$ cat src/rtl/mips_cpu_pkg.sv
// Shared types and constants for the MIPS multicycle CPU PC sequencing logic.
package mips_cpu_pkg;

    typedef enum logic [1:0] {
        SEQ    = 2'd0,
        DELAY  = 2'd1,
        HALTED = 2'd2
    } seq_state_t;

    localparam logic [31:0] MIPS_RESET_VECTOR = 32'hBFC00000;
    localparam logic [31:0] MIPS_HALT_ADDR    = 32'h00000000;
    localparam logic [31:0] INSTR_BYTES       = 32'd4;

endpackage

$ cat src/rtl/mips_cpu_delay_slot_seq.sv
// PC sequencer that retires exactly one delay-slot instruction before redirecting to a latched target.
// Optional macro MIPS_CPU_DELAY_SLOT_CHECK_EN flags branches/jumps found inside a delay slot.
module mips_cpu_delay_slot_seq
    import mips_cpu_pkg::*;
#(
    parameter logic [31:0] RESET_VECTOR = MIPS_RESET_VECTOR,
    parameter logic [31:0] HALT_ADDR    = MIPS_HALT_ADDR
) (
    input  logic        clk,
    input  logic        reset,
    input  logic        instr_done,
    input  logic        branch_taken,
    input  logic [31:0] branch_target,
    input  logic        jump,
    input  logic [31:0] jump_target,
    output logic [31:0] pc_out,
    output logic        delay_active,
    output logic        redirect,
    output logic        active,
    output logic        err_slot_branch
);

    seq_state_t  state_reg, state_next;
    logic [31:0] pc_reg, pc_next;
    logic [31:0] tgt_reg, tgt_next;
    logic        redirect_reg, redirect_next;
    logic        delay_active_reg;
    logic        active_reg;

    always_comb begin
        state_next    = state_reg;
        pc_next       = pc_reg;
        tgt_next      = tgt_reg;
        redirect_next = 1'b0;
        case (state_reg)
            SEQ: begin
                if (instr_done) begin
                    pc_next = pc_reg + INSTR_BYTES;
                    // Jump outranks a simultaneous taken branch.
                    if (jump) begin
                        tgt_next   = jump_target;
                        state_next = DELAY;
                    end else if (branch_taken) begin
                        tgt_next   = branch_target;
                        state_next = DELAY;
                    end
                end
            end
            DELAY: begin
                // Requests from the slot instruction itself are dropped; the latched target wins.
                if (instr_done) begin
                    pc_next       = tgt_reg;
                    redirect_next = 1'b1;
                    state_next    = (tgt_reg == HALT_ADDR) ? HALTED : SEQ;
                end
            end
            HALTED: begin
            end
            default: begin
                state_next = SEQ;
            end
        endcase
    end

    always_ff @(posedge clk) begin
        if (reset) begin
            state_reg        <= SEQ;
            pc_reg           <= RESET_VECTOR;
            tgt_reg          <= 32'h0;
            redirect_reg     <= 1'b0;
            delay_active_reg <= 1'b0;
            active_reg       <= 1'b1;
        end else begin
            state_reg        <= state_next;
            pc_reg           <= pc_next;
            tgt_reg          <= tgt_next;
            redirect_reg     <= redirect_next;
            delay_active_reg <= (state_next == DELAY);
            active_reg       <= (state_next != HALTED);
        end
    end

    assign pc_out       = pc_reg;
    assign delay_active = delay_active_reg;
    assign redirect     = redirect_reg;
    assign active       = active_reg;

`ifdef MIPS_CPU_DELAY_SLOT_CHECK_EN
    logic slot_branch;
    logic err_pulse_reg;
    logic err_sticky_reg;

    assign slot_branch = (state_reg == DELAY) && instr_done && (jump || branch_taken);

    always_ff @(posedge clk) begin
        if (reset) begin
            err_pulse_reg  <= 1'b0;
            err_sticky_reg <= 1'b0;
        end else begin
            err_pulse_reg  <= slot_branch;
            err_sticky_reg <= err_sticky_reg | slot_branch;
        end
    end

    always_ff @(posedge clk) begin
        if (!reset) begin
            assert (!slot_branch)
                else $error("branch or jump inside delay slot at pc %08h", pc_reg);
        end
    end

    assign err_slot_branch = err_pulse_reg;
`else
    assign err_slot_branch = 1'b0;
`endif

endmodule
$ cat config.mk
export PLATFORM = asap7
export DESIGN_NAME = mips_cpu_delay_slot_seq
export DESIGN_NICKNAME = d
export VERILOG_FILES = /design/src/rtl/mips_cpu_pkg.sv /design/src/rtl/mips_cpu_delay_slot_seq.sv
export SDC_FILE = /design/constraint.sdc
export NUM_CORES = 1
export LEC_CHECK = 0
export BUFFER_PORTS_ARGS = -buffer_cell BUFx2_ASAP7_75t_R
export CAP_MARGIN = 30
export CORE_UTILIZATION = 50
export CORNER = BC
export CTS_BUF_LIST = BUFx8_ASAP7_75t_R
export CTS_CLUSTER_DIAMETER = 10
export DETAILED_ROUTE_END_ITERATION = 12
export PLACE_DENSITY = 0.75
export REMOVE_ABC_BUFFERS = 1
export SLEW_MARGIN = 20
export SYNTH_ARGS = -nofsm -noshare
export SYNTH_HDL_FRONTEND = slang
export SYNTH_SLANG_ARGS = --single-unit
$ cat constraint.sdc
# times in ps, capacitances in fF
create_clock -name clk -period 400 [get_ports clk]
set_input_delay 80 -clock clk [delete_from_list [all_inputs] [get_ports clk]]
set_output_delay 80 -clock clk [all_outputs]
set_load 1 [all_outputs]
==> impl_metrics.tcl, run 1 <==
set metrics [dict create \
    finalHoldViolCount 0 \
    dieArea_um2 168.4 \
    crit_chain "OR5x1 > OR4x1 > OR3x1 > OR5x1 > OA211x2" \
    hp-class "register to register" \
    cts_setup_buffers 0 \
    grt_pass1_wl_mm 2.097 \
    core-area_um2 117.8 \
    netlist_area_um2 60.23 \
    areaGrowthSynthToFinish_pct 16.19 \
    crit_arrival_ps 315 \
    holdWs_ps 43.28 \
    cts_resized 0 \
    status "completed" \
    drt-pass1-iter-count 4 \
    rsz0062_at_grt "false" \
    synth-seq-cells 68 \
    detailroute.wirelength.m3_um 615 \
    synth_adder_area_share 0 \
    report.final.slew_viol_count 0 \
    grt_pass1_vias 4638 \
    hold_buffers 0 \
    period_share 0.6931 \
    drt_iter0_drc 120 \
    vias 4827 \
    tritoncts.num_buffers 9 \
    io_buffers 103 \
    final_cell_area_um2 69.98 \
    cp_data_required_time_ps 438 \
    maxCapViolations 0 \
    final_layout_size_suffix_gt1_frac 0.3584 \
    relSlewSlack 0.4056 \
    ir_drop_uv 3399 \
    synthXorXnorAreaFrac 0.007988 \
    routedWlPerCell_um 1.986 \
    drcViolationCount 0 \
    path_clk_slew_ps 11 \
    setup_violations 0 \
    diodes 0 \
    clk_path_buf_depth 2 \
    synth-compound-area-share 0.3607 \
    cts_root_buf "BUFx8" \
    synth_comb_area_leader "compound AO/OA/AOI/OAI gates" \
    start_util 0.5113 \
    num_rows 40 \
    critPathTopFamily "simple AND/OR/NAND/NOR gates" \
    leakage_nw 40.08 \
    setup_tns_ps 0 \
    startpoint_type "register" \
    h-tree-depth 3 \
    cts_tree "built" \
    place_congestion 0.5524 \
    ys.warnings.count 1 \
    wl_m2_um 487 \
    dp_hpwl_um 971.6 \
    wl_mm 1.295 \
    mostFrequentLayoutCells "BUFx2, INVx1, DFFHQNx1" \
    cts.sinks 68 \
    viasPerCell 7.403 \
    powerDensity_mw_per_mm2 9621 \
    drtAntennaViolNets 0 \
    crit_fanout 18 \
    final_common_cell "BUFx2" \
    crit_top_cell "OR5x1" \
    synth.avg_cell_area_um2 0.1234 \
    io_pins 105 \
    max_stage_delay_ps 70 \
    synth-simple-area-share 0.1970 \
    ys_types 29 \
    synth_cells 488 \
    critical_path_class "register to register" \
    clock-skew-final_ps 1.910 \
    cpMaxStageDelayCell "OR4x1" \
    die_y_um 12.98 \
    min_period_ps 277.3 \
    synth_top_area_frac 0.3292 \
    crit_buf_inv 0 \
    yosysSeqAreaShare 0.3292 \
    grt_max_degree 53 \
    final_util 0.5941 \
    worstMarginPinSlew_ps 190.2 \
    clk_latency_ps 39 \
    die_width_um 12.98 \
    nNetsFinal 638 \
    placed_area_um2 67.88 \
    synth_top_area_cell "DFFHQNx1" \
    synthTopCellsByArea "DFFHQNx1, AOI211x1, OA211x2, NAND2x1, INVx1" \
    grt.total_usage 0.09453 \
    nFillCells 643 \
    fmax_mhz 3607 \
    dr_wl_m4_um 123 \
    overflow 0 \
    critPathCaptureType "register" \
]
## metrics by stage
step                      std cells  setup WS, ps  power [mW]
after floorplan                 448         78.60      0.4090
after global placement          636         101.9      0.4575
after detailed placement        638         123.0      0.4615
after CTS                       652         127.5      0.6729
after global routing            652         120.3      0.6905
final                           652         122.7      0.6733
## path summary, 6_finish.rpt
path                    start          end  slack [ps]  cells past startpoint
setup / recovery    pc_out[5]   pc_out[28]         123                      5
hold / removal    tgt_reg[15]  tgt_reg[15]          43                      1
setup reg to reg    pc_out[5]   pc_out[28]         123                      5
hold reg to reg   tgt_reg[15]  tgt_reg[15]          43                      1
## power by group
part	switching [mW]	internal (mW)
combinational	0.0715	0.0742
sequential	0.0248	0.285
clock	0.0914	0.126
## cells in the mapped netlist (all sizes together)
library cell / count
INV: 75
DFFHQN: 68
OA211: 50
NAND2: 47
BUF: 40
AOI211: 36
AO21: 29
OR4: 20
AOI21: 19
OR3: 17
OA21: 16
OAI21: 10
AND3: 9
NOR2: 8
OR2: 7
AND4: 6
AND5: 6
AO221: 6
AND2: 4
OR5: 4
XNOR2: 3
AO32: 2
OA31: 2
AOI221: 1
AOI22: 1
OAI22: 1
TIELO: 1
## routing by layer
layer,global-route usage,vias to the layer above,part of all wire
M7,0,-,0
M6,0,0,0
M5,0.03633,0,0.053
M4,0.02704,72,0.095
M3,0.1817,303,0.47
M2,0.2190,2553,0.38
M1,-,1899,-
## cells by family (layout without fill, tap and decap cells)
family          Yosys count  in the layout
other cells               1              1
buf+inv                 115            199
compound gates          173            173
simple gates            128            128
xor+xnor                  3              3
flops                    68             68
## worst register-to-register path: stages, from the launching register on
cell	delay [ps]
DFFHQNx1	49
OR5x1	49
OR4x1	70
OR3x1	47
OR5x1	33
OA211x2	28
## cell type report
type	instances	area, µm²	share of cell area
multi-input cells	304	34.07	0.4869
flip-flops and latches	68	19.83	0.2833
repair buffers	110	8.325	0.1190
inverters	75	3.281	0.04688
well taps	80	2.333	0.03333
clock buffers	11	1.925	0.02750
clock inverters	3	0.1750	0.002500
tie cells	1	0.04374	0.0006250
Power figures use the tool's default switching activity.
==> inputs of run 2 (changes only) <==
--- a/config.mk
+++ b/config.mk
@@ -5,6 +5,7 @@
 export SDC_FILE = /design/constraint.sdc
 export NUM_CORES = 1
 export LEC_CHECK = 0
+export ABC_AREA = 1
 export BUFFER_PORTS_ARGS = -buffer_cell BUFx2_ASAP7_75t_R
 export CAP_MARGIN = 30
 export CORE_UTILIZATION = 50
@@ -12,7 +13,7 @@
 export CTS_BUF_LIST = BUFx8_ASAP7_75t_R
 export CTS_CLUSTER_DIAMETER = 10
 export DETAILED_ROUTE_END_ITERATION = 12
-export PLACE_DENSITY = 0.75
+export PLACE_DENSITY = 0.74
 export REMOVE_ABC_BUFFERS = 1
 export SLEW_MARGIN = 20
 export SYNTH_ARGS = -nofsm -noshare
==> constraint.sdc (replaced) <==
# times in ps, capacitances in fF
create_clock -name clk -period 280 [get_ports clk]
set_input_delay 56 -clock clk [delete_from_list [all_inputs] [get_ports clk]]
set_output_delay 56 -clock clk [all_outputs]
set_load 1 [all_outputs]
==> run 2 against run 1 <==
Compared with the run above: final area up 15%; first-iteration DRC count shrank 13%; synthesized cell count up 30%; via count rose by 10%; combinational power rose by 75%; cell count rose by 25%; global-route usage fell by 0.12 points; clock power up 39%; flip-flop and latch count stayed put; non-clock buffer count is 5 higher; power rose by 48%; critical endpoint is now delay_active.
==> impl_metrics.tcl, run 2 <==
set metrics [dict create \
    grt_max_degree 51 \
    synth-seq-cells 68 \
    min_period_ps 243.6 \
    cts_setup_buffers 0 \
    holdWs_ps 42.20 \
    io_buffers 103 \
    dieArea_um2 192.1 \
    mostFrequentLayoutCells "INVx1, NAND2x1, BUFx2" \
    p_sw_frac 0.2983 \
    crit_arrival_ps 188 \
    crit_fanout 23 \
    drt-pass1-iter-count 4 \
    diodes 0 \
    tritoncts.num_buffers 9 \
    synth_comb_area_leader "simple AND/OR/NAND/NOR gates" \
    endpoint "delay_active" \
    clk_latency_ps 41 \
    worstMarginPinSlew_ps 114.0 \
    yosysSeqAreaShare 0.2819 \
    place_congestion 0.5386 \
    synthXorXnorAreaFrac 0.01430 \
    areaGrowthSynthToFinish_pct 14.80 \
    viasPerCell 6.525 \
    core-area_um2 137.3 \
    yosysMostFrequentCell "NAND2x1" \
    timing.rr.start "state_reg[0]" \
    critPathCaptureType "primary output" \
    period_share 0.8699 \
    hold_buffers 0 \
    internal_power_mw 0.6997 \
    dp_cells 800 \
    synth-simple-area-share 0.3167 \
    ys_types 32 \
    grt_pass1_vias 5085 \
    grt.total_usage 0.09328 \
    synth.avg_cell_area_um2 0.1110 \
    die_width_um 13.86 \
    drcViolationCount 0 \
    hp-class "input port to register" \
    cts_resized 0 \
    synthTopCellsByArea "DFFHQNx1, NAND2x1, OA21x2, NOR2x1, INVx1" \
    synth_cells 634 \
    reg2reg_slack_ps 73 \
    final_common_cell "INVx1" \
    cts.sinks 68 \
    start_util 0.5124 \
    ys.warnings.count 1 \
    leakage_nw 49.34 \
    netlist_area_um2 70.35 \
    drt_iter0_drc 105 \
    overflow 0 \
    drtAntennaViolNets 0 \
    cts_tree "built" \
    p_clk_frac 0.303 \
    startpoint "state_reg[0]" \
    powerDensity_mw_per_mm2 12350 \
    h-tree-depth 3 \
    fmax_mhz 4105 \
    place_ws_ps 62.86 \
    dp_hpwl_mm 1.157 \
    setup_violations 0 \
    vias 5324 \
    startpoint_type "register" \
    report.final.slew_viol_count 0 \
    cp_data_required_time_ps 224 \
    grt_pass1_wl_mm 2.333 \
    setup_tns_ps 0 \
    io_pins 105 \
    pwr-share-seq 0.441 \
    p_switching_mw 0.2974 \
    worstReg2RegEnd "pc_out[10]" \
    cts_root_buf "BUFx8" \
    num_rows 43 \
    final_layout_size_suffix_gt1_frac 0.3699 \
    rr_worst_depth 5 \
    routedWlPerCell_um 1.782 \
    clk_path_buf_depth 2 \
    path_clk_slew_ps 12 \
    relSlewSlack 0.6438 \
    stdcell_count 816 \
    status "completed" \
    clock-skew-final_ps 2.817 \
    synth_top_flop_cell "DFFHQNx1" \
    nNetsFinal 794 \
    rsz0062_at_grt "false" \
    finalHoldViolCount 0 \
    setup_slack_ps 36.42 \
    synth_top_area_cell "DFFHQNx1" \
    wl_mm 1.454 \
    synth_adder_area_share 0 \
    power.total_mw 0.9972 \
    synth_top_area_frac 0.2819 \
    ir_drop_uv 4473 \
    die_y_um 13.86 \
    power_frac_comb 0.256 \
    critical_path_class "register to primary output" \
    synthTopCellsByCount "NAND2x1, INVx1, DFFHQNx1, OA21x2, NOR2x1" \
    synth-compound-area-share 0.2763 \
    async_reset_ff_frac 0 \
    maxCapViolations 0 \
]
## run 2: cell type report
type | instances | area (µm²)
Fill cell | 746 | 56.54
Tie cell | 1 | 0.04374
Clock inverter | 6 | 0.3062
Timing Repair Buffer | 115 | 8.617
Sequential cell | 68 | 19.83
Inverter | 112 | 4.986
Multi-Input combinational cell | 418 | 42.72
Tap cell | 86 | 2.508
Clock buffer | 10 | 1.750
## run 2: power by group through the flow
stage	clock [mW]	combinational, mW	sequential (mW)
floorplan	0	0.190	0.445
global placement	0	0.252	0.450
detailed placement	0	0.255	0.450
CTS	0.304	0.255	0.440
global route	0.314	0.267	0.442
finish	0.302	0.255	0.440
## run 2: kinds of logic (layout without fill, tap and decap cells)
group / count (synthesis) / after routing
and+or+nand+nor: 236 / 236
AOI/OAI and AO/OA: 176 / 176
buffers and inverters: 147 / 243
DFF: 68 / 68
xor gates and xnor gates: 6 / 6
other: 1 / 1
## run 2: layer usage
layer,wire (µm),track usage
M2,573,0.2058
M3,696,0.1869
M4,122,0.02770
M5,62,0.03532
M6,0,0
M7,0,0
## run 2: critical path, stage by stage (launching register included)
cell and delay [ps]:
DFFHQNx1 69, INVx2 16, BUFx3 32, BUFx2 22
## run 2: stage by stage
| stage | instance area [µm²] | util |
|---|---|---|
| floorplan | 67.58 | - |
| global placement | 78.70 | 0.5732 |
| detailed placement | 78.70 | 0.5732 |
| CTS | 80.76 | 0.5882 |
| global route | 80.76 | 0.5882 |
| finish | 80.76 | 0.5882 |
## run 2: worst min path at each step
stage	end	cells after the start	from	slack, ps
after floorplan	pc_out[4]	1	pc_out[4]	47
after global placement	pc_out[4]	1	pc_out[4]	50
after detailed placement	pc_out[4]	1	pc_out[4]	50
after CTS	state_reg[0]	3	instr_done	41
after global routing	state_reg[0]	3	instr_done	41
final	state_reg[0]	3	instr_done	42
==> inputs of run 3 (changes only) <==
--- a/config.mk
+++ b/config.mk
@@ -8,12 +8,12 @@
 export ABC_AREA = 1
 export BUFFER_PORTS_ARGS = -buffer_cell BUFx2_ASAP7_75t_R
 export CAP_MARGIN = 30
-export CORE_UTILIZATION = 50
+export CORE_UTILIZATION = 58
 export CORNER = BC
 export CTS_BUF_LIST = BUFx8_ASAP7_75t_R
 export CTS_CLUSTER_DIAMETER = 10
 export DETAILED_ROUTE_END_ITERATION = 12
-export PLACE_DENSITY = 0.74
+export PLACE_DENSITY = 0.84
 export REMOVE_ABC_BUFFERS = 1
 export SLEW_MARGIN = 20
 export SYNTH_ARGS = -nofsm -noshare
==> constraint.sdc (replaced) <==
# times in ps, capacitances in fF
create_clock -name clk -period 280 [get_ports clk]
set_input_delay 28 -clock clk [delete_from_list [all_inputs] [get_ports clk]]
set_output_delay 28 -clock clk [all_outputs]
set_load 1 [all_outputs]
==> run 3 against run 2 <==
Compared with the run above: via count up 3.6%; first-iteration DRC count up 31%; critical endpoint is now active; power up 1.4%; die area down 12%; wire length up 2.0%; flip-flop and latch count unchanged; worst setup slack better by 12 ps; largest power group unchanged; sequential share of layout area about the same.
==> impl_metrics.tcl, run 3 (synthesis gave the netlist of run 2 again) <==
set metrics [dict create \
    hold_buffers 0 \
    setup_tns_ps 0 \
    clock-skew-final_ps 2.878 \
    areaGrowthSynthToFinish_pct 14.57 \
    maxCapViolations 0 \
    crit_fanout 16 \
    tritoncts.num_buffers 9 \
    path_clk_slew_ps 12 \
    min-delay-start "instr_done" \
    timing.rr.start "state_reg[1]" \
    viasPerCell 6.838 \
    crit_top_cell "NOR2x1" \
    cts_resized 0 \
    h-tree-depth 3 \
    period_share 0.8258 \
    drcViolationCount 0 \
    io_buffers 103 \
    drtAntennaViolNets 0 \
    cpMaxStageDelayCell "DFFHQNx1" \
    hp-class "input port to register" \
    cts_root_buf "BUFx8" \
    place_ws_ps 51.99 \
    crit_buf_inv 1 \
    core-area_um2 118.4 \
    clk_latency_ps 41 \
    max_stage_delay_ps 47 \
    powerDensity_mw_per_mm2 12540 \
    place_congestion 0.5721 \
    num_rows 40 \
    critPathTopFamily "simple AND/OR/NAND/NOR gates" \
    fmax_mhz 4325 \
    overflow 0 \
    worst-path-stages 7 \
    cts_setup_buffers 0 \
    leakage_nw 49.46 \
    final_layout_size_suffix_gt1_frac 0.3728 \
    status "completed" \
    rr_worst_depth 7 \
    crit_chain "NAND2x2 > NOR2x1 > INVx1 > NOR2x1 > NAND2x1 > NOR3x1 > OAI21x1" \
    io_pins 105 \
    routedWlPerCell_um 1.838 \
    die_width_um 13.01 \
    dieArea_um2 169.3 \
    worstMarginPinSlew_ps 114.6 \
    clk_path_buf_depth 2 \
    drt_iter0_drc 138 \
    grt_pass1_wl_mm 2.386 \
    mostFrequentLayoutCells "INVx1, NAND2x1, BUFx2" \
    worstReg2RegEnd "active" \
    nNetsFinal 793 \
    rsz0062_at_grt "false" \
    relSlewSlack 0.6419 \
    setup_violations 0 \
    setup_slack_ps 48.78 \
    cts_tree "built" \
    min_path_cells 3 \
    wl_mm 1.483 \
    diodes 0 \
    ir_drop_uv 6273 \
    critical_path_class "register to register" \
    grt_pass1_vias 5245 \
    die_y_um 13.01 \
    cp_data_required_time_ps 312 \
    reg2reg_slack_ps 49 \
    critPathCaptureType "register" \
    hold_path_end "state_reg[0]" \
    finalHoldViolCount 0 \
    grt.total_usage 0.1099 \
    vias 5518 \
    cts.sinks 68 \
    startpoint_type "register" \
    start_util 0.5942 \
    crit_arrival_ps 263 \
    grt_max_degree 51 \
    min_period_ps 231.2 \
    dp_hpwl_mm 1.188 \
    report.final.slew_viol_count 0 \
    drt-pass1-iter-count 4 \
]
## run 3: changes by cell type in the layout (fill, tap and decap cells not counted), sizes merged
cell  previous run  this run
INV            118       115
## run 3: worst reg2reg max path, stage delays in order (launching register included)
cell and delay (ps):
DFFHQNx1 47, NAND2x2 37, NOR2x1 44, INVx1 43
NOR2x1 15, NAND2x1 14, NOR3x1 13, OAI21x1 10
## run 3: how the worst max path moves through the flow
stage                       startpoint         end
final                     state_reg[1]      active
after global routing      state_reg[1]      active
after CTS                 state_reg[1]      active
after detailed placement  state_reg[1]      active
after global placement    state_reg[1]      active
after floorplan           state_reg[0]  tgt_reg[0]
## run 3: layout make-up
type                    instances  area (µm²)
clock buffers                  11       1.925
clock inverters                 3      0.1750
fillers                       651       37.79
inverters                     112       4.986
multi-input cells             418       42.72
flip-flops and latches         68       19.83
well taps                      80       2.333
tie cells                       1     0.04374
repair buffers                114       8.588
## run 3: layer usage
metal | track usage | wire [µm] | vias to the layer above
M1 | - | - | 2203
M2 | 0.2431 | 515 | 2851
M3 | 0.2212 | 723 | 381
M4 | 0.02991 | 172 | 83
M5 | 0.04276 | 71 | 0
M6 | 0 | 0 | 0
M7 | 0 | 0 | -
## run 3: stage by stage
stage / utilization / instance area (µm²) / std cells / hold WS (ps) / total power, mW
after CTS: 0.6808 / 80.60 / 807 / 13.79 / 1.010
after detailed placement: 0.6631 / 78.50 / 793 / 50.77 / 0.7057
after floorplan: - / 67.58 / 599 / 22.73 / 0.6350
after global placement: 0.6631 / 78.50 / 793 / 49.50 / 0.7019
after global routing: 0.6808 / 80.60 / 807 / 14.44 / 1.035
final: 0.6808 / 80.60 / 807 / 14.21 / 1.011
## run 3: power by group
group	leakage, nW	switching, mW	internal (mW)	total [mW]
clock network	1.77	0.134	0.180	0.314
registers	10.8	0.0335	0.405	0.439
logic	36.9	0.131	0.128	0.258
total	49.5	0.298	0.713	1.01
